===== config.mk =====
export PLATFORM = ihp-sg13g2
export DESIGN_NAME = dpram_rptr_empty
export DESIGN_NICKNAME = d
export VERILOG_FILES = /design/src/rtl/dpram_rptr_empty_pkg.sv /design/src/rtl/sync_r2w.sv /design/src/rtl/dpram_rptr_empty.sv
export SDC_FILE = /design/constraint.sdc
export NUM_CORES = 1
export LEC_CHECK = 0
export BUFFER_PORTS_ARGS = -buffer_cell sg13g2_buf_2
export CORE_MARGIN = 20
export CORE_UTILIZATION = 55
export CTS_CLUSTER_DIAMETER = 150
export DETAILED_ROUTE_END_ITERATION = 8
export PLACE_DENSITY = 0.76
export SYNTH_ARGS = -nofsm -noshare
export SYNTH_HDL_FRONTEND = slang
export SYNTH_SLANG_ARGS = --single-unit

===== constraint.sdc =====
create_clock -name rd_clk -period 1.21 [get_ports rd_clk]
set_input_delay 0.1815 -clock rd_clk [delete_from_list [all_inputs] [get_ports rd_clk]]
set_output_delay 0.1815 -clock rd_clk [all_outputs]
set_load 0.05 [all_outputs]

===== src/rtl/dpram_rptr_empty_pkg.sv =====
// rtl/dpram_rptr_empty_pkg.sv - default geometry and Gray helper for dpram_rptr_empty
package dpram_rptr_empty_pkg;

  localparam int DEFAULT_DATA_SIZE = 8;
  localparam int DEFAULT_ADD_SIZE  = 3;

  // Binary to reflected Gray; callers truncate to their pointer width.
  function automatic logic [31:0] bin2gray(input logic [31:0] bin);
    return (bin >> 1) ^ bin;
  endfunction

endpackage


===== src/rtl/sync_r2w.sv =====
// rtl/sync_r2w.sv - two-flop pointer synchronizer chain
module sync_r2w #(
  parameter int WIDTH = 4
) (
  input  logic             rd_clk,
  input  logic             rd_rst,
  input  logic [WIDTH-1:0] ptr_i,
  output logic [WIDTH-1:0] ptr_o
);

  logic [WIDTH-1:0] meta_q;
  logic [WIDTH-1:0] sync_q;

  // Two register stages; both clear on reset so the far side starts at pointer 0.
  always_ff @(posedge rd_clk) begin
    if (!rd_rst) begin
      meta_q <= '0;
      sync_q <= '0;
    end else begin
      meta_q <= ptr_i;
      sync_q <= meta_q;
    end
  end

  assign ptr_o = sync_q;

endmodule


===== src/rtl/dpram_rptr_empty.sv =====
// rtl/dpram_rptr_empty.sv - single-clock FIFO with Gray pointers and synchronized flags (optional DPRAM_RPTR_EMPTY_WARN_EN)
module dpram_rptr_empty
  import dpram_rptr_empty_pkg::*;
#(
  parameter int DATA_SIZE = DEFAULT_DATA_SIZE,
  parameter int ADD_SIZE  = DEFAULT_ADD_SIZE
) (
  input  logic                 rd_clk,
  input  logic                 rd_rst,
  input  logic                 wr_en,
  input  logic [DATA_SIZE-1:0] di,
  input  logic                 rd_en,
  output logic [DATA_SIZE-1:0] dout,
  output logic                 full,
  output logic                 empty,
  output logic [ADD_SIZE:0]    rd_ptr,
  output logic [ADD_SIZE:0]    rd_ptr_sync
);

  // Pointer width includes one wrap bit above the address; ADD_SIZE must be >= 2.
  localparam int PW    = ADD_SIZE + 1;
  localparam int DEPTH = 1 << ADD_SIZE;

  logic [DATA_SIZE-1:0] mem [DEPTH];

  logic [PW-1:0]        wbin_q, wbin_d, rbin_q, rbin_d;
  logic [PW-1:0]        wgray_q, wgray_d, rgray_q, rgray_d;
  logic [PW-1:0]        wr_ptr_s, rd_ptr_s;
  logic [DATA_SIZE-1:0] dout_q, dout_d;
  logic                 full_q, full_d, empty_q, empty_d;
  logic                 wr_acc, rd_acc;

  // Acceptance, next pointers and next flags; flags compare against the delayed far-side pointer.
  always_comb begin
    wr_acc  = wr_en && !full_q;
    rd_acc  = rd_en && !empty_q;
    wbin_d  = wbin_q + PW'(wr_acc);
    rbin_d  = rbin_q + PW'(rd_acc);
    wgray_d = PW'(bin2gray(32'(wbin_d)));
    rgray_d = PW'(bin2gray(32'(rbin_d)));
    dout_d  = rd_acc ? mem[rbin_q[ADD_SIZE-1:0]] : dout_q;
    empty_d = (rgray_d == wr_ptr_s);
    full_d  = (wgray_d == {~rd_ptr_s[PW-1:PW-2], rd_ptr_s[PW-3:0]});
  end

  // Pointer, data and flag registers.
  always_ff @(posedge rd_clk) begin
    if (!rd_rst) begin
      wbin_q  <= '0;
      rbin_q  <= '0;
      wgray_q <= '0;
      rgray_q <= '0;
      dout_q  <= '0;
      full_q  <= 1'b0;
      empty_q <= 1'b1;
    end else begin
      wbin_q  <= wbin_d;
      rbin_q  <= rbin_d;
      wgray_q <= wgray_d;
      rgray_q <= rgray_d;
      dout_q  <= dout_d;
      full_q  <= full_d;
      empty_q <= empty_d;
    end
  end

  // Storage array; contents survive reset, writes are blocked during the reset cycle.
  always_ff @(posedge rd_clk) begin
    if (rd_rst && wr_acc) begin
      mem[wbin_q[ADD_SIZE-1:0]] <= di;
    end
  end

  sync_r2w #(.WIDTH(PW)) u_sync_wptr (
    .rd_clk (rd_clk),
    .rd_rst (rd_rst),
    .ptr_i  (wgray_q),
    .ptr_o  (wr_ptr_s)
  );

  sync_r2w #(.WIDTH(PW)) u_sync_rptr (
    .rd_clk (rd_clk),
    .rd_rst (rd_rst),
    .ptr_i  (rgray_q),
    .ptr_o  (rd_ptr_s)
  );

  assign dout        = dout_q;
  assign full        = full_q;
  assign empty       = empty_q;
  assign rd_ptr      = rgray_q;
  assign rd_ptr_sync = rd_ptr_s;

`ifdef DPRAM_RPTR_EMPTY_WARN_EN
  // Simulation-only notice when a request is dropped because of a flag.
  always @(posedge rd_clk) begin
    if (wr_en && full_q) $display("%m: warning: write while full ignored at %0t", $time);
    if (rd_en && empty_q) $display("%m: warning: read while empty ignored at %0t", $time);
  end
`endif

endmodule


===== ihp-sg13g2_excerpts/config.mk =====
# From ihp-sg13g2/config.mk (excerpt)
# The design's config.mk overrides what is set with ?=.
export DONT_USE_CELLS += \
sg13g2_lgcp_1 \
sg13g2_sighold \
sg13g2_slgcp_1 \
sg13g2_dfrbp_2
export IO_PLACER_V ?= Metal2
export IO_PLACER_H ?= Metal3
export MIN_ROUTING_LAYER    ?= Metal2
export MAX_ROUTING_LAYER    ?= Metal5

===== ihp-sg13g2_excerpts/tech.lef =====
# From ihp-sg13g2/lef/sg13g2_tech.lef (excerpt)
LAYER Metal2
  TYPE ROUTING ;
  DIRECTION VERTICAL ;
  PITCH 0.48 ;
  WIDTH 0.20 ;
END Metal2
LAYER Metal3
  TYPE ROUTING ;
  DIRECTION HORIZONTAL ;
  PITCH 0.42 ;
  WIDTH 0.20 ;
END Metal3
LAYER Metal4
  TYPE ROUTING ;
  DIRECTION VERTICAL ;
  PITCH 0.48 ;
  WIDTH 0.20 ;
END Metal4
LAYER Metal5
  TYPE ROUTING ;
  DIRECTION HORIZONTAL ;
  PITCH 0.42 ;
  WIDTH 0.20 ;
END Metal5
# From ihp-sg13g2/lef/sg13g2_stdcell.lef (excerpt)
SITE CoreSite
  CLASS CORE ;
  SIZE 0.48 BY 3.78 ;
END CoreSite

===== ihp-sg13g2_excerpts/setRC.tcl =====
# From ihp-sg13g2/setRC.tcl (excerpt)
# Resistance in kohm and capacitance in pF, per um of wire. Final timing uses extracted values instead.
set_layer_rc -layer Metal2 -resistance 2.53519E-03 -capacitance 1.69121E-04
set_layer_rc -layer Metal3 -resistance 1.54329E-03 -capacitance 1.82832E-04
set_layer_rc -layer Metal4 -resistance 6.31424E-04 -capacitance 1.66454E-04
set_layer_rc -layer Metal5 -resistance 6.84051E-04 -capacitance 8.57431E-05
set_wire_rc -signal -resistance 2.07259E-03 -capacitance 1.73072E-04
set_wire_rc -clock -resistance 2.48603E-03 -capacitance 1.44812E-04

===== ihp-sg13g2_excerpts/cells.lib =====
/* An excerpt, not the whole library; the values are those that the flow read. It holds, for a
   selection of cell families, the type with the most total area after synthesis (run 1). Some cells
   of the worst setup path after layout (run 1) are included. Some of that path's arcs have their
   delay table, with only the index points near the path's slews and loads. Where several tables fit
   an arc's edges, the slowest sets its delay; tables that set no delay on this path are left out.
   Other cells, attributes and tables are omitted. */
/* ihp-sg13g2/lib/sg13g2_stdcell_typ_1p20V_25C.lib */
library (sg13g2_stdcell_typ_1p20V_25C) {
  delay_model : table_lookup;
  capacitive_load_unit (1,pf);
  leakage_power_unit : "1pW";
  time_unit : "1ns";
  voltage_unit : "1V";
  nom_temperature : 25;
  nom_voltage : 1.2;
  operating_conditions (sg13g2_stdcell_typ_1p20V_25C) {
    process : 1;
    temperature : 25;
    voltage : 1.2;
  }
  lu_table_template (TIMING_DELAY_7x7ds1) {
    variable_1 : input_net_transition;
    variable_2 : total_output_net_capacitance;
  }
  cell (sg13g2_a21o_1) {
    area : 12.7008;
    pin (X) {
      direction : "output";
      function : "((A1*A2)+B1)";
      timing () {
        related_pin : "A2";
        timing_sense : positive_unate;
        timing_type : combinational;
        when : "!B1";
        cell_fall (TIMING_DELAY_7x7ds1) {
          index_1 ("0.0186, 0.0966");
          index_2 ("0.001, 0.0234");
          values ( \
            "0.100553, 0.165033", \
            "0.131804, 0.196942" \
          );
        }
      }
    }
    pin (A1) {
      direction : "input";
      capacitance : 0.00271758;
    }
    pin (A2) {
      direction : "input";
      capacitance : 0.00280734;
    }
    pin (B1) {
      direction : "input";
      capacitance : 0.00263163;
    }
  }
  cell (sg13g2_and2_1) {
    area : 9.072;
    cell_leakage_power : 137.61;
    pin (X) {
      direction : "output";
      function : "(A*B)";
    }
    pin (A) {
      direction : "input";
      capacitance : 0.00254256;
    }
    pin (B) {
      direction : "input";
      capacitance : 0.00253612;
    }
  }
  cell (sg13g2_buf_1) {
    area : 7.2576;
    pin (X) {
      direction : "output";
      function : "A";
      timing () {
        related_pin : "A";
        timing_sense : positive_unate;
        timing_type : combinational;
        cell_fall (TIMING_DELAY_7x7ds1) {
          index_1 ("0.0186, 0.0966");
          index_2 ("0.0234, 0.039");
          values ( \
            "0.107891, 0.142774", \
            "0.142136, 0.177085" \
          );
        }
      }
    }
    pin (A) {
      direction : "input";
      capacitance : 0.00226339;
    }
  }
  cell (sg13g2_buf_4) {
    area : 14.5152;
    cell_leakage_power : 337.354;
    pin (X) {
      direction : "output";
      function : "A";
    }
    pin (A) {
      direction : "input";
      capacitance : 0.00370215;
    }
  }
  cell (sg13g2_dfrbpq_1) {
    area : 48.9888;
    cell_leakage_power : 510.516;
    pin (Q) {
      direction : "output";
      function : "IQ";
      timing () {
        related_pin : "CLK";
        timing_sense : non_unate;
        timing_type : rising_edge;
        cell_rise (TIMING_DELAY_7x7ds1) {
          index_1 ("0.0186, 0.0966");
          index_2 ("0.0234, 0.039");
          values ( \
            "0.221556, 0.264872", \
            "0.259702, 0.303134" \
          );
        }
      }
    }
    pin (CLK) {
      direction : "input";
      capacitance : 0.00276968;
    }
    pin (D) {
      direction : "input";
      capacitance : 0.00141962;
    }
    pin (RESET_B) {
      direction : "input";
      capacitance : 0.00508666;
    }
    ff (IQ,IQN) {
      clear : "RESET_B'";
      clocked_on : "CLK";
      next_state : "D";
    }
  }
  cell (sg13g2_mux2_1) {
    area : 18.144;
    cell_leakage_power : 246.339;
    pin (X) {
      direction : "output";
      function : "(!S*A0)+(S*A1)";
    }
    pin (A0) {
      direction : "input";
      capacitance : 0.00278055;
    }
    pin (A1) {
      direction : "input";
      capacitance : 0.00288461;
    }
    pin (S) {
      direction : "input";
      capacitance : 0.00505031;
    }
  }
  cell (sg13g2_nand3b_1) {
    area : 12.7008;
    pin (Y) {
      direction : "output";
      function : "!(!A_N*B*C)";
      timing () {
        related_pin : "B";
        timing_sense : negative_unate;
        timing_type : combinational;
        cell_fall (TIMING_DELAY_7x7ds1) {
          index_1 ("0.0966, 0.174");
          index_2 ("0.001, 0.0234");
          values ( \
            "0.0810279, 0.225939", \
            "0.0980159, 0.25704" \
          );
        }
      }
    }
    pin (A_N) {
      direction : "input";
      capacitance : 0.00222256;
    }
    pin (B) {
      direction : "input";
      capacitance : 0.00297309;
    }
    pin (C) {
      direction : "input";
      capacitance : 0.00298984;
    }
  }
  cell (sg13g2_o21ai_1) {
    area : 9.072;
    cell_leakage_power : 126.64;
    pin (Y) {
      direction : "output";
      function : "!((A1+A2)*B1)";
    }
    pin (A1) {
      direction : "input";
      capacitance : 0.00337155;
    }
    pin (A2) {
      direction : "input";
      capacitance : 0.0033406;
    }
    pin (B1) {
      direction : "input";
      capacitance : 0.00320963;
    }
  }
  cell (sg13g2_xor2_1) {
    area : 14.5152;
    pin (X) {
      direction : "output";
      function : "(A^B)";
      timing () {
        related_pin : "A";
        timing_sense : positive_unate;
        timing_type : combinational;
        when : "!B";
        cell_fall (TIMING_DELAY_7x7ds1) {
          index_1 ("0.0186, 0.0966, 0.174");
          index_2 ("0.001, 0.0234");
          values ( \
            "0.0876569, 0.14919", \
            "0.116582, 0.179129", \
            "0.136023, 0.200303" \
          );
        }
      }
    }
    pin (A) {
      direction : "input";
      capacitance : 0.00574527;
    }
    pin (B) {
      direction : "input";
      capacitance : 0.00513561;
    }
  }
}

# [Word-level counts from Yosys, hierarchy flattened]
# Memory sizes are Yosys's and may differ from the RTL's. A register that Yosys moved wholly into a read port is not among the register bits.
# Cells that the tools add are included.
[word_totals] regBits=34 mem_bits_rw=64 inputBits=12 out_inout_bits=18 elab_cells=26 memories=1
[memory_table] memory="mem" words=8 word_bits=8 rd=1 rd_clocked_by_memory_dff=1 write_ports=1 line_no="dpram_rptr_empty.sv:24" source="logic [DATA_SIZE-1:0] mem [DEPTH];"
[classes] n_addsub=2 eq_ne=2 n_mux=2 bitwise=3 reduce_logical=6
[ops] operator="4-bit by 1-bit adder with 4-bit output" count=2
[ops] operator="4-bit equality test" count=2
[ops] operator="3-bit by 4-bit XOR with 4-bit output" count=2
[ops] operator="1-bit logical AND" count=3
[ops] operator="1-bit logical NOT" count=3
[ops] operator="1-bit 2-to-1 mux" count=2
[ops] operator="2-bit NOT" count=1

# [Longest topological paths before layout]
# Gate-level depths: netlist (run 1).
[depth] depth_word=5 ltp_mapped=7

# [By module]
# A second synthesis (run 1) with hierarchy kept.
[unflattened] hier_cells=355 hier_area_um2=8596.6
[by_module_without_submodules] module="dpram_rptr_empty" instances=1 cells_per_inst=321 area_each_um2=7653.1 seq_area_each_um2=4311.0
[by_module_without_submodules] module="sync_r2w" instances=2 cells_per_inst=17 area_each_um2=471.7 seq_area_each_um2=391.9

# [Least setup slack after synthesis (run 1)]
# No wires, ideal clock.
[synth_path] path_type="reg2reg" start="reg u_sync_rptr.sync_q[3] (netlist: u_sync_rptr.ptr_o[3])" end="reg full_q (netlist: full)" setup_time_ns=0.135 t_arrival_ns=0.973 t_required_ns=1.075 path_slack_ns=0.102 path_stages_with_launch=6 path_cell_list="dfrbpq_1 > xnor2_1 > xor2_1 > a21o_1 > a221oi_1 > nor4_2"
[synth_via] elab_chain_cells=2
[synth_rtl] item="start: declaration" line_no="sync_r2w.sv:12" source="logic [WIDTH-1:0] sync_q;"
[synth_rtl] item="start signal: assignment" line_no="sync_r2w.sv:21" source="sync_q <= meta_q;"
[synth_rtl] item="2-bit NOT" line_no="dpram_rptr_empty.sv:43" source="full_d = (wgray_d == {~rd_ptr_s[PW-1:PW-2], rd_ptr_s[PW-3:0]});"
[synth_rtl] item="4-bit equality test" line_no="dpram_rptr_empty.sv:43"
[synth_rtl] item="end signal: assignment" line_no="dpram_rptr_empty.sv:62" source="full_q <= full_d;"
[synth_rtl] item="end: declaration" line_no="dpram_rptr_empty.sv:30" source="logic full_q, full_d, empty_q, empty_d;"
# Every way passes these cells.
# A chain may end at the register's enable or synchronous reset.

# [Worst setup path after layout (run 1)]
[layout_path] start="reg wbin_q[0]" end="reg full_q (netlist: full)"
[layout_via] elab_chain_cells=3
[layout_rtl] item="start: declaration" line_no="dpram_rptr_empty.sv:26" source="logic [PW-1:0] wbin_q, wbin_d, rbin_q, rbin_d;"
[layout_rtl] item="start signal: assignment" line_no="dpram_rptr_empty.sv:57" source="wbin_q <= wbin_d;"
[layout_rtl] item="4-bit by 1-bit adder with 4-bit output" line_no="dpram_rptr_empty.sv:37" source="wbin_d = wbin_q + PW'(wr_acc);"
[layout_rtl] item="3-bit by 4-bit XOR with 4-bit output" line_no="dpram_rptr_empty_pkg.sv:9" source="return (bin >> 1) ^ bin;"
[layout_rtl] item="4-bit equality test" line_no="dpram_rptr_empty.sv:43"
# Every way passes these cells.

# [The excerpt's cells in the synthesized netlist (run 1)]
[synth_cell_usage] lib_cell="dfrbpq_1" count=104 total_area_um2=5094.8
[synth_cell_usage] lib_cell="mux2_1" count=64 total_area_um2=1161.2
[synth_cell_usage] lib_cell="buf_4" count=12 total_area_um2=174.2
[synth_cell_usage] lib_cell="and2_1" count=19 total_area_um2=172.4
[synth_cell_usage] lib_cell="o21ai_1" count=19 total_area_um2=172.4
[synth_cell_usage] lib_cell="xor2_1" count=8 total_area_um2=116.1
[synth_cell_usage] lib_cell="buf_1" count=15 total_area_um2=108.9
[synth_cell_usage] lib_cell="nand3b_1" count=4 total_area_um2=50.8
[synth_cell_usage] lib_cell="a21o_1" count=3 total_area_um2=38.1
[synth_cell_usage] lib_cell="types not in the excerpt (23)" count=115 total_area_um2=1642.0
[synth_cell_usage] lib_cell="total" count=363 total_area_um2=8730.9

# [Cell delays on the worst setup path of the routed design (run 1)]
# Extracted parasitics: loads include the wires, and delays are computed at the effective capacitance, not at the whole load.
[layout_launch] path_type="reg2reg" launch_clk_at_ns=0.3356
[layout_arcs] lib_cell="dfrbpq_1" pins="CLK to Q" edges="rise to rise" input_wire_delay_ns=0.0000 input_transition_ns=0.0374 fanout=8 load_cap_pF=0.0291 cell_delay_ns=0.2462
[layout_arcs] lib_cell="nand3b_1" pins="B to Y" edges="rise to fall" input_wire_delay_ns=0.0003 input_transition_ns=0.1237 fanout=1 load_cap_pF=0.0024 cell_delay_ns=0.0965
[layout_arcs] lib_cell="buf_1" pins="A to X" edges="fall to fall" input_wire_delay_ns=0.0000 input_transition_ns=0.0595 fanout=6 load_cap_pF=0.0328 cell_delay_ns=0.1467
[layout_arcs] lib_cell="xor2_1" pins="A to X" edges="fall to fall" input_wire_delay_ns=0.0002 input_transition_ns=0.1071 fanout=1 load_cap_pF=0.0044 cell_delay_ns=0.1288
[layout_arcs] lib_cell="a21o_1" pins="A2 to X" edges="fall to fall" input_wire_delay_ns=0.0000 input_transition_ns=0.0749 fanout=1 load_cap_pF=0.0036 cell_delay_ns=0.1306
[layout_arcs] lib_cell="a221oi_1" pins="A1 to Y" edges="fall to rise" input_wire_delay_ns=0.0000 input_transition_ns=0.0290 fanout=1 load_cap_pF=0.0072 cell_delay_ns=0.1661
[layout_arcs] lib_cell="nor4_2" pins="B to Y" edges="rise to fall" input_wire_delay_ns=0.0000 input_transition_ns=0.1580 fanout=1 load_cap_pF=0.0023 cell_delay_ns=0.0776
[layout_path_end] t_arrival_ns=1.3288 t_required_ns=1.4252 path_slack_ns=0.0964

==> impl_metrics.csv, run 1 <==
group,metric,value,unit
setup_path,worst-r2r-setup-slack,100,ps
setup_path,crit_chain,"nand3b_1 -> buf_1 -> xor2_1 -> a21o_1 -> a221oi_1 -> nor4_2",
layout,final_area,10140,um2
floorplanning,rows,32,
layout,area_growth,16.19,%
placed_design,gp_congestion,0.5046,
placed_design,dp_cells,491,
drt,ant_nets,0,
power_and_ir_drop,peakVddDrop,12.06,mV
clocking,cts_buffers,17,
logic_synthesis,yosys.cell_types.count,32,
timing,worst_slew_margin_rel,90.80,%
status,status,"finished, violations left",
timing,tightest_slew,230.7,ps
layout,fillCellCount,670,
layout,register_area,5095,um2
floorplanning,n_tap_cell,0,
clocking,cts_buffer_depth,2,
setup_path,rr_startpoint,"wbin_q[0]",
layout,drive_gt1_share,12.79,%
clocking,postCtsSetupBuffers,0,
timing,period_share,92.03,%
layout,finalNonFillerCells,516,
clocking,clock-sinks,104,
logic_synthesis,syn_inst,363,
global_route,grt_usage,6.600,%
drt,wl_per_cell,24.98,um
min_path,hold_depth,3,
layout,finalNetCount,522,
setup_path,cp_slowest_cell,"dfrbpq_1",
power_and_ir_drop,p_leak,0.3820,uW
setup_path,path_class,"register to register",
clocking,ctsResizeCount,0,
clocking,cts_htree_levels,4,
logic_synthesis,ys_ff_latch,104,
global_route,grt_pass1_wl,20.94,mm
drt,num_vias,2867,
global_route,grt_pass1_vias,3129,
setup_path,rr_endpoint,"full",
placed_design,port_buffers,29,
logic_synthesis,syn_avg_cell_area,24.05,um2
floorplanning,ioPinCount,30,
run,drv_cap,0,
drt,first_pass_iters,4,
setup_path,ff2ff_path_depth,6,
timing,finalClockSkew,5.188,ps
drt,viasPerCell,5.556,
floorplanning,initial_core_util,57.40,%
min_path,holdCritPathClass,"primary input to register",
clocking,cts_hold_buf,0,
min_path,hold_path_end,"dout[5]",
logic_synthesis,ys_seq_area_share,58.35,%
global_route,grt_max_degree,17,
clocking,cts_tree,"built",
logic_synthesis,mappedNetlistArea,8731,um2
status,violations,"max-fanout violations",
floorplanning,die_y,166.0,um
setup_path,crit_required,1430,ps
timing,hold_viol,0,
timing,setup_tns,0,ps
setup_path,cp_data_arrival_time,1330,ps
clocking,clk_pin_slew,40,ps
timing,fmax,0.8980,GHz
floorplanning,dieArea,27550,um2
timing,drv_fanout,1,
floorplanning,die_w,166.0,um
drt,remaining_drc_errors,0,
clocking,cts-root-buf,"buf_4",
clocking,clk_latency,340,ps
global_route,grt_overflow,0,
timing,rsz0062_at_grt,"no",
timing,slew_violations,0,
drt,drtIter0Drc,96,
setup_path,cp_max_fo,8,
min_path,min_from,"rd_rst",
layout,multi_input_area,3172,um2
logic_synthesis,synthFlopType,"dfrbpq_1",
timing,setup_viol,0,
setup_path,cp-start-kind,"register",
setup_path,slowest_delay,250,ps
drt,finalWirelength,12.89,mm
floorplanning,core-area,15210,um2
power_and_ir_drop,p_per_area,746.0,nW/um2
setup_path,end_kind,"register",
placed_design,placed_cell_area,9709,um2
layout,antenna_cells,0,
timing,finalCriticalPeriod,1114,ps
global_route,antenna_found_initial,0,
logic_synthesis,yosys_warnings,1,
placed_design,hpwl,9.470,mm
flip-flops by register name (all words and copies together) (netlist names):
| register | cells |
|---|---|
| dout | 8 |
| empty | 1 |
| full | 1 |
| mem | 64 |
| rbin_q | 4 |
| rd_ptr | 3 |
| u_sync_rptr.meta_q | 4 |
| u_sync_rptr.ptr_o | 4 |
| u_sync_wptr.meta_q | 4 |
| u_sync_wptr.ptr_o | 4 |
| wbin_q | 4 |
| wgray_q | 3 |
stage by stage:
step / power (uW) / utilization, % / hold slack, ps / setup WS [ps]
3_5_place_dp: 5793 / 63.82 / 256.3 / 82.64
6_report: 7567 / 66.69 / 84.66 / 96.41
4_1_cts: 7622 / 66.69 / 68.21 / 68.87
2_1_floorplan: 5668 / - / 249.0 / 101.6
5_1_grt: 7815 / 66.69 / 63.80 / 10.98
3_3_place_gp: 5770 / 63.82 / 253.5 / 100.2
final cells by class:
type	count	area share [%]
clock buffer	17	3.863
timing repair buffer	61	6.439
multi-input combinational	216	31.26
inverter	6	0.3398
clock inverter	8	0.4293
sequential	104	50.22
tie	104	7.441
cell usage in the layout, fill, tap and decap left out, drive strengths merged:
master / instances
dfrbpq: 104
tiehi: 104
buf: 78
mux2: 64
nor2: 20
and2: 19
o21ai: 19
mux4: 17
a21oi: 15
inv: 14
nand2b: 13
xnor2: 10
xor2: 8
nor3: 8
nand3b: 4
nand2: 3
a21o: 3
nor2b: 3
or3: 3
nand3: 2
a221oi: 2
nor4: 2
nand4: 1
critical path, delay by kind of cell (launching register included):
kind	cells	cell delay (ps)
AOI/OAI and AO/OA	2	300
xor gates and xnor gates	1	130
buffers and inverters	1	150
DFF	1	250
and+or+nand+nor	2	180
cells in the mapped netlist (2+ instances only):
cell	number	share of area, %
buf_4	12	2.0
nand2b_1	12	1.2
a221oi_1	2	0.33
inv_1	5	0.31
nand3_1	2	0.21
nor2b_1	2	0.21
nand3b_1	4	0.58
a21o_1	3	0.44
and2_1	19	2.0
mux4_1	17	7.4
buf_8	4	1.1
nor2_1	20	1.7
buf_2	5	0.52
or3_1	2	0.29
nor3_1	7	0.73
xor2_1	8	1.3
o21ai_1	19	2.0
buf_1	15	1.2
dfrbpq_1	104	58
xnor2_1	10	1.7
nand2_1	3	0.25
mux2_1	64	13
a21oi_1	15	1.6
cell families after synthesis:
kind of cell	count (synthesis)	share of synthesized area (%)
buffers and inverters	42	5.237
AND/OR/NAND/NOR	78	8.313
flip-flops	104	58.35
multiplexers	81	20.72
AO/OA/AOI/OAI	39	4.302
XOR/XNOR	18	2.993
other	1	0.08313
power breakdown:
part | switching, uW | total (uW) | internal, uW
sequential | 106 | 5170 | 5060
clock | 807 | 1820 | 1020
combinational | 237 | 575 | 338
total | 1150 | 7570 | 6420
worst max-delay path by stage:
stage / endpoint / slack [ps] / cells past startpoint / startpoint
global route: mem[3][7] / 10 / 5 / wbin_q[0]
CTS: dout[7] / 70 / 5 / rbin_q[2]
detailed placement: full / 80 / 7 / wr_en
finish: full / 100 / 6 / wbin_q[0]
global placement: dout[7] / 100 / 5 / rbin_q[2]
floorplan: full / 100 / 5 / u_sync_rptr.ptr_o[3]
routing by layer:
metal	share of wire, %	vias up	GRT usage, %	wire (um)
Metal1	-	1556	-	-
Metal5	0	-	0	0
Metal4	1.2	0	0	151
Metal2	56	1276	16.77	7154
Metal3	43	35	10.37	5583
(Power assumes the default switching activity.)
==> run 2, diff against run 1 <==
--- a/config.mk
+++ b/config.mk
@@ -5,12 +5,12 @@
 export SDC_FILE = /design/constraint.sdc
 export NUM_CORES = 1
 export LEC_CHECK = 0
-export BUFFER_PORTS_ARGS = -buffer_cell sg13g2_buf_2
 export CORE_MARGIN = 20
 export CORE_UTILIZATION = 55
 export CTS_CLUSTER_DIAMETER = 150
 export DETAILED_ROUTE_END_ITERATION = 8
-export PLACE_DENSITY = 0.76
+export DONT_BUFFER_PORTS = 1
+export PLACE_DENSITY = 0.74
 export SYNTH_ARGS = -nofsm -noshare
 export SYNTH_HDL_FRONTEND = slang
 export SYNTH_SLANG_ARGS = --single-unit
==> impl_metrics.csv, run 2 (same netlist as run 1, synthesis figures left out) <==
group,metric,value,unit
global_route,grt_usage,6.688,%
timing,finalCriticalPeriod,1116,ps
layout,area_growth,14.88,%
setup_path,path_class,"register to register",
timing,tightest_slew,301.9,ps
clocking,clk_latency,340,ps
timing,slew_violations,0,
layout,finalNetCount,515,
floorplanning,core-area,15210,um2
layout,utilization,65.94,%
power_and_ir_drop,p_per_area,755.1,nW/um2
global_route,grt_overflow,0,
drt,first_pass_iters,6,
clocking,clock-sinks,104,
setup_path,ff2ff_path_depth,5,
layout,antenna_cells,0,
clocking,cts_buffers,17,
placed_design,port_buffers,0,
timing,setup_viol,0,
floorplanning,n_tap_cell,0,
drt,finalWirelength,13.21,mm
setup_path,crit_required,1410,ps
timing,rsz0062_at_grt,"no",
timing,finalClockSkew,2.695,ps
global_route,antenna_found_initial,0,
status,status,"finished, violations left",
drt,viasPerCell,5.574,
power_and_ir_drop,p_total,7573,uW
floorplanning,dieArea,27550,um2
min_path,holdCritPathClass,"primary input to register",
floorplanning,initial_core_util,57.40,%
min_path,hold_depth,2,
status,violations,"max-fanout violations",
layout,drive_gt1_share,7.859,%
setup_path,end_kind,"register",
placed_design,hpwl,9.422,mm
floorplanning,ioPinCount,30,
clocking,cts_buffer_depth,2,
setup_path,cp-start-kind,"register",
clocking,cts-root-buf,"buf_4",
layout,final_cell_mix,"104 x dfrbpq_1, 104 x tiehi, 64 x mux2_1",
run,drv_cap,0,
power_and_ir_drop,peakVddDrop,7.949,mV
timing,period_share,92.19,%
drt,wl_per_cell,25.94,um
timing,hold_viol,0,
layout,finalNonFillerCells,509,
floorplanning,die_w,166.0,um
global_route,grt_pass1_vias,3088,
placed_design,gp_congestion,0.4869,
placed_design,dp_cells,468,
timing,fmax,0.8964,GHz
clocking,cts_htree_levels,4,
drt,remaining_drc_errors,0,
global_route,grt_pass1_wl,20.79,mm
drt,num_vias,2837,
clocking,clk_pin_slew,40,ps
floorplanning,rows,32,
placed_design,placed_cell_area,9382,um2
timing,setup_tns,0,ps
layout,final_area,10030,um2
setup_path,cp_max_fo,5,
global_route,grt_max_degree,27,
layout,fillCellCount,693,
floorplanning,die_y,166.0,um
setup_path,cp_data_arrival_time,1320,ps
timing,drv_fanout,1,
timing,worst_slew_margin_rel,87.96,%
clocking,cts_tree,"built",
drt,drtIter0Drc,126,
drt,ant_nets,0,
layout,largest_reg_flops,64,
power_and_ir_drop,p_leak,0.3839,uW
-- run 2: cell types whose count changed in the layout (fill, tap and decap cells not counted) --
cell / delta
dlygate4sd3_1: +9
buf_1: +11
buf_8: -8
buf_2: -22
nor2b_2: +1
nor2b_1: -1
buf_4: +3
-- run 2: repair_timing --
item	CTS	global route
gates resized for setup	0	3
hold endpoints to repair	90	0
endpoints found under the setup margin	0	16
hold buffers	9	0
setup buffers	0	2
-- run 2: path summary, 6_finish.rpt --
path,startpoint,endpoint,slack (ps)
max,wbin_q[3],full,90
min,rd_rst,wbin_q[1],30
max reg2reg,wbin_q[3],full,90
min reg2reg,u_sync_rptr.meta_q[2],u_sync_rptr.ptr_o[2],260
-- run 2: worst max-delay path, cell delays in order, from the launching register on --
cell      delay, ps
dfrbpq_1        240
xnor2_1         220
xor2_1          150
a21o_1          120
a221oi_1         90
nor4_2          150
-- run 2: power breakdown --
group / total [uW] / internal [uW] / switching [uW]
clock: 1830 / 1020 / 812
combinational: 541 / 336 / 206
sequential: 5200 / 5060 / 139
-- run 2: cell type report --
type | count | area, um2 | area share, %
clock inverter | 8 | 43.55 | 0.4342
timing repair buffer | 54 | 535.2 | 5.336
clock buffer | 17 | 391.9 | 3.907
inverter | 6 | 34.47 | 0.3437
sequential | 104 | 5095 | 50.80
multi-input combinational | 216 | 3175 | 31.66
tie | 104 | 754.8 | 7.525
-- run 2: metrics by stage --
stage / hold WS, ps / setup WS, ps
finish: 32.69 / 94.46
global route: 30.73 / 1.554
CTS: 21.83 / 56.42
detailed placement: 253.7 / 61.08
global placement: 250.4 / 85.26
floorplan: 249.0 / 101.6
-- run 2: metal layers --
layer   GRT usage [%]  up-vias  wire (um)
Metal2          17.70     1267       7533
Metal4              0        0        123
Metal3          9.968       29       5548
Metal5              0        -          0
Metal1              -     1541          -
==> run 3, diff against run 2 <==
--- a/config.mk
+++ b/config.mk
@@ -10,7 +10,7 @@
 export CTS_CLUSTER_DIAMETER = 150
 export DETAILED_ROUTE_END_ITERATION = 8
 export DONT_BUFFER_PORTS = 1
-export PLACE_DENSITY = 0.74
+export PLACE_DENSITY = 0.72
 export SYNTH_ARGS = -nofsm -noshare
 export SYNTH_HDL_FRONTEND = slang
 export SYNTH_SLANG_ARGS = --single-unit
==> constraint.sdc (replaced) <==
create_clock -name rd_clk -period 1.03 [get_ports rd_clk]
set_input_delay 0.1545 -clock rd_clk [delete_from_list [all_inputs] [get_ports rd_clk]]
set_output_delay 0.1545 -clock rd_clk [all_outputs]
set_load 0.05 [all_outputs]
==> impl_metrics.csv, run 3 (same netlist as run 1, synthesis figures left out) <==
group,metric,value,unit
clocking,cts_htree_levels,4,
global_route,grt_usage,6.674,%
setup_path,cp_data_arrival_time,1240,ps
timing,finalCriticalPeriod,1019,ps
layout,area_growth,19.64,%
setup_path,ff2ff_path_depth,6,
power_and_ir_drop,p_leak,0.3668,uW
setup_path,cp_max_fo,3,
setup_path,path_class,"register to register",
setup_path,end_kind,"register",
global_route,grt_pass1_wl,20.79,mm
drt,remaining_drc_errors,0,
floorplanning,dieArea,27550,um2
setup_path,cp-start-kind,"register",
drt,first_pass_iters,4,
setup_path,crit_chain,"nand3b_1 -> buf_2 -> xor2_1 -> a21o_1 -> a221oi_1 -> nor4_2",
clocking,clock-sinks,104,
setup_path,cp_slowest_cell,"dfrbpq_2",
drt,dr.max_layer_used,"Metal5",
clocking,clk_latency,340,ps
clocking,cts_buffer_depth,2,
layout,finalNetCount,532,
clocking,cts-root-buf,"buf_4",
drt,wl_metal3,5.275,mm
clocking,cts_buffers,17,
global_route,antenna_found_initial,0,
min_path,min_from,"rd_rst",
global_route,grt_pass1_vias,3054,
layout,multi_input_area,3224,um2
timing,slew_violations,0,
layout,fillCellCount,670,
drt,drtIter0Drc,165,
timing,worst_slew_margin_rel,89.55,%
timing,setup_viol,0,
setup_path,crit_family,"compound AO/OA/AOI/OAI gates",
timing,rsz0062_at_grt,"yes",
setup_path,rr_startpoint,"full",
setup_path,slowest_delay,190,ps
min_path,holdCritPathClass,"primary input to register",
timing,finalClockSkew,3.405,ps
timing,drv_fanout,1,
layout,utilization,68.67,%
min_path,hold_depth,2,
drt,wl_metal4,252,um
timing,fmax,0.9812,GHz
power_and_ir_drop,peakVddDrop,35.83,mV
layout,antenna_cells,0,
status,status,"finished, violations left",
timing,period_share,98.95,%
floorplanning,die_y,166.0,um
drt,wl_per_cell,24.91,um
floorplanning,ioPinCount,30,
drt,num_vias,2869,
timing,hold_viol,0,
power_and_ir_drop,p_total,9033,uW
global_route,grt_max_degree,27,
setup_path,crit_required,1250,ps
floorplanning,rows,32,
run,drv_cap,0,
layout,layout_commonest_cell,"tiehi",
timing,tightest_slew,261.9,ps
placed_design,port_buffers,0,
setup_path,worst-r2r-setup-slack,10,ps
power_and_ir_drop,p_per_area,864.7,nW/um2
timing,hold_ws,41.22,ps
layout,drive_gt1_share,11.26,%
setup_path,rr_endpoint,"full",
clocking,clk_pin_slew,40,ps
status,violations,"max-fanout violations",
layout,final_cell_mix,"104 x tiehi, 98 x dfrbpq_1, 64 x mux2_1",
layout,register_area,5106,um2
layout,largest_reg_flops,64,
floorplanning,core-area,15210,um2
placed_design,gp_congestion,0.4949,
clocking,cts_tree,"built",
drt,viasPerCell,5.383,
floorplanning,n_tap_cell,0,
floorplanning,die_w,166.0,um
drt,ant_nets,0,
drt,finalWirelength,13.28,mm
setup_path,path_buf_inv,1,
global_route,grt_overflow,0,
floorplanning,initial_core_util,57.40,%
min_path,hold_path_end,"wbin_q[0]",
placed_design,hpwl,9.557,mm
drt,metal2_length,7.737,mm
run 3: cell type report:
type                            count  area share [%]
Sequential cell                   104           48.88
Multi-Input combinational cell    216           30.87
Timing Repair Buffer               71           8.042
Tie cell                          104           7.226
Clock buffer                       24           4.238
Clock inverter                      8          0.4169
Inverter                            6          0.3300
run 3: worst max-delay path by stage:
stage | from | end | cells after the start
6_report | full | full | 6
5_1_grt | full | full | 6
4_1_cts | full | full | 6
3_5_place_dp | full | full | 6
3_3_place_gp | full | full | 6
2_1_floorplan | full | full | 6
run 3: per-layer routing:
| metal | GRT usage [%] | vias to the layer above |
|---|---|---|
| Metal1 | - | 1582 |
| Metal5 | 0 | - |
| Metal4 | 0 | 2 |
| Metal3 | 9.433 | 31 |
| Metal2 | 18.33 | 1254 |
run 3: worst register-to-register path, delay by kind of cell, from the launching register on:
family | cells | stage delay (ps)
AOI/OAI and AO/OA | 2 | 310
and+or+nand+nor | 2 | 180
DFF | 1 | 190
xor gates and xnor gates | 1 | 100
buffers and inverters | 1 | 110
run 3: stage by stage:
step	TNS, ps	area (um2)	cells	worst slack (ps)
2_1_floorplan	0	9484	466	8.768
3_3_place_gp	-19.73	9669	483	-18.84
3_5_place_dp	-930.9	9669	483	-57.02
4_1_cts	-54.71	10350	526	-44.83
5_1_grt	-762.3	10450	533	-64.37
6_report	0	10450	533	10.84
run 3: where the power goes:
group	internal (uW)	total (uW)	switching (uW)
logic	412	700	289
clock network	1270	2250	982
registers	5950	6080	131
run 3: what timing repair did:
action,4_1_cts,5_1_grt
setup buffers,2,3
hold endpoints to repair,90,0
endpoints found under the setup margin,62,45
hold buffers,9,0
gates cloned,0,0
pin swaps,2,3
resized for setup,7,11
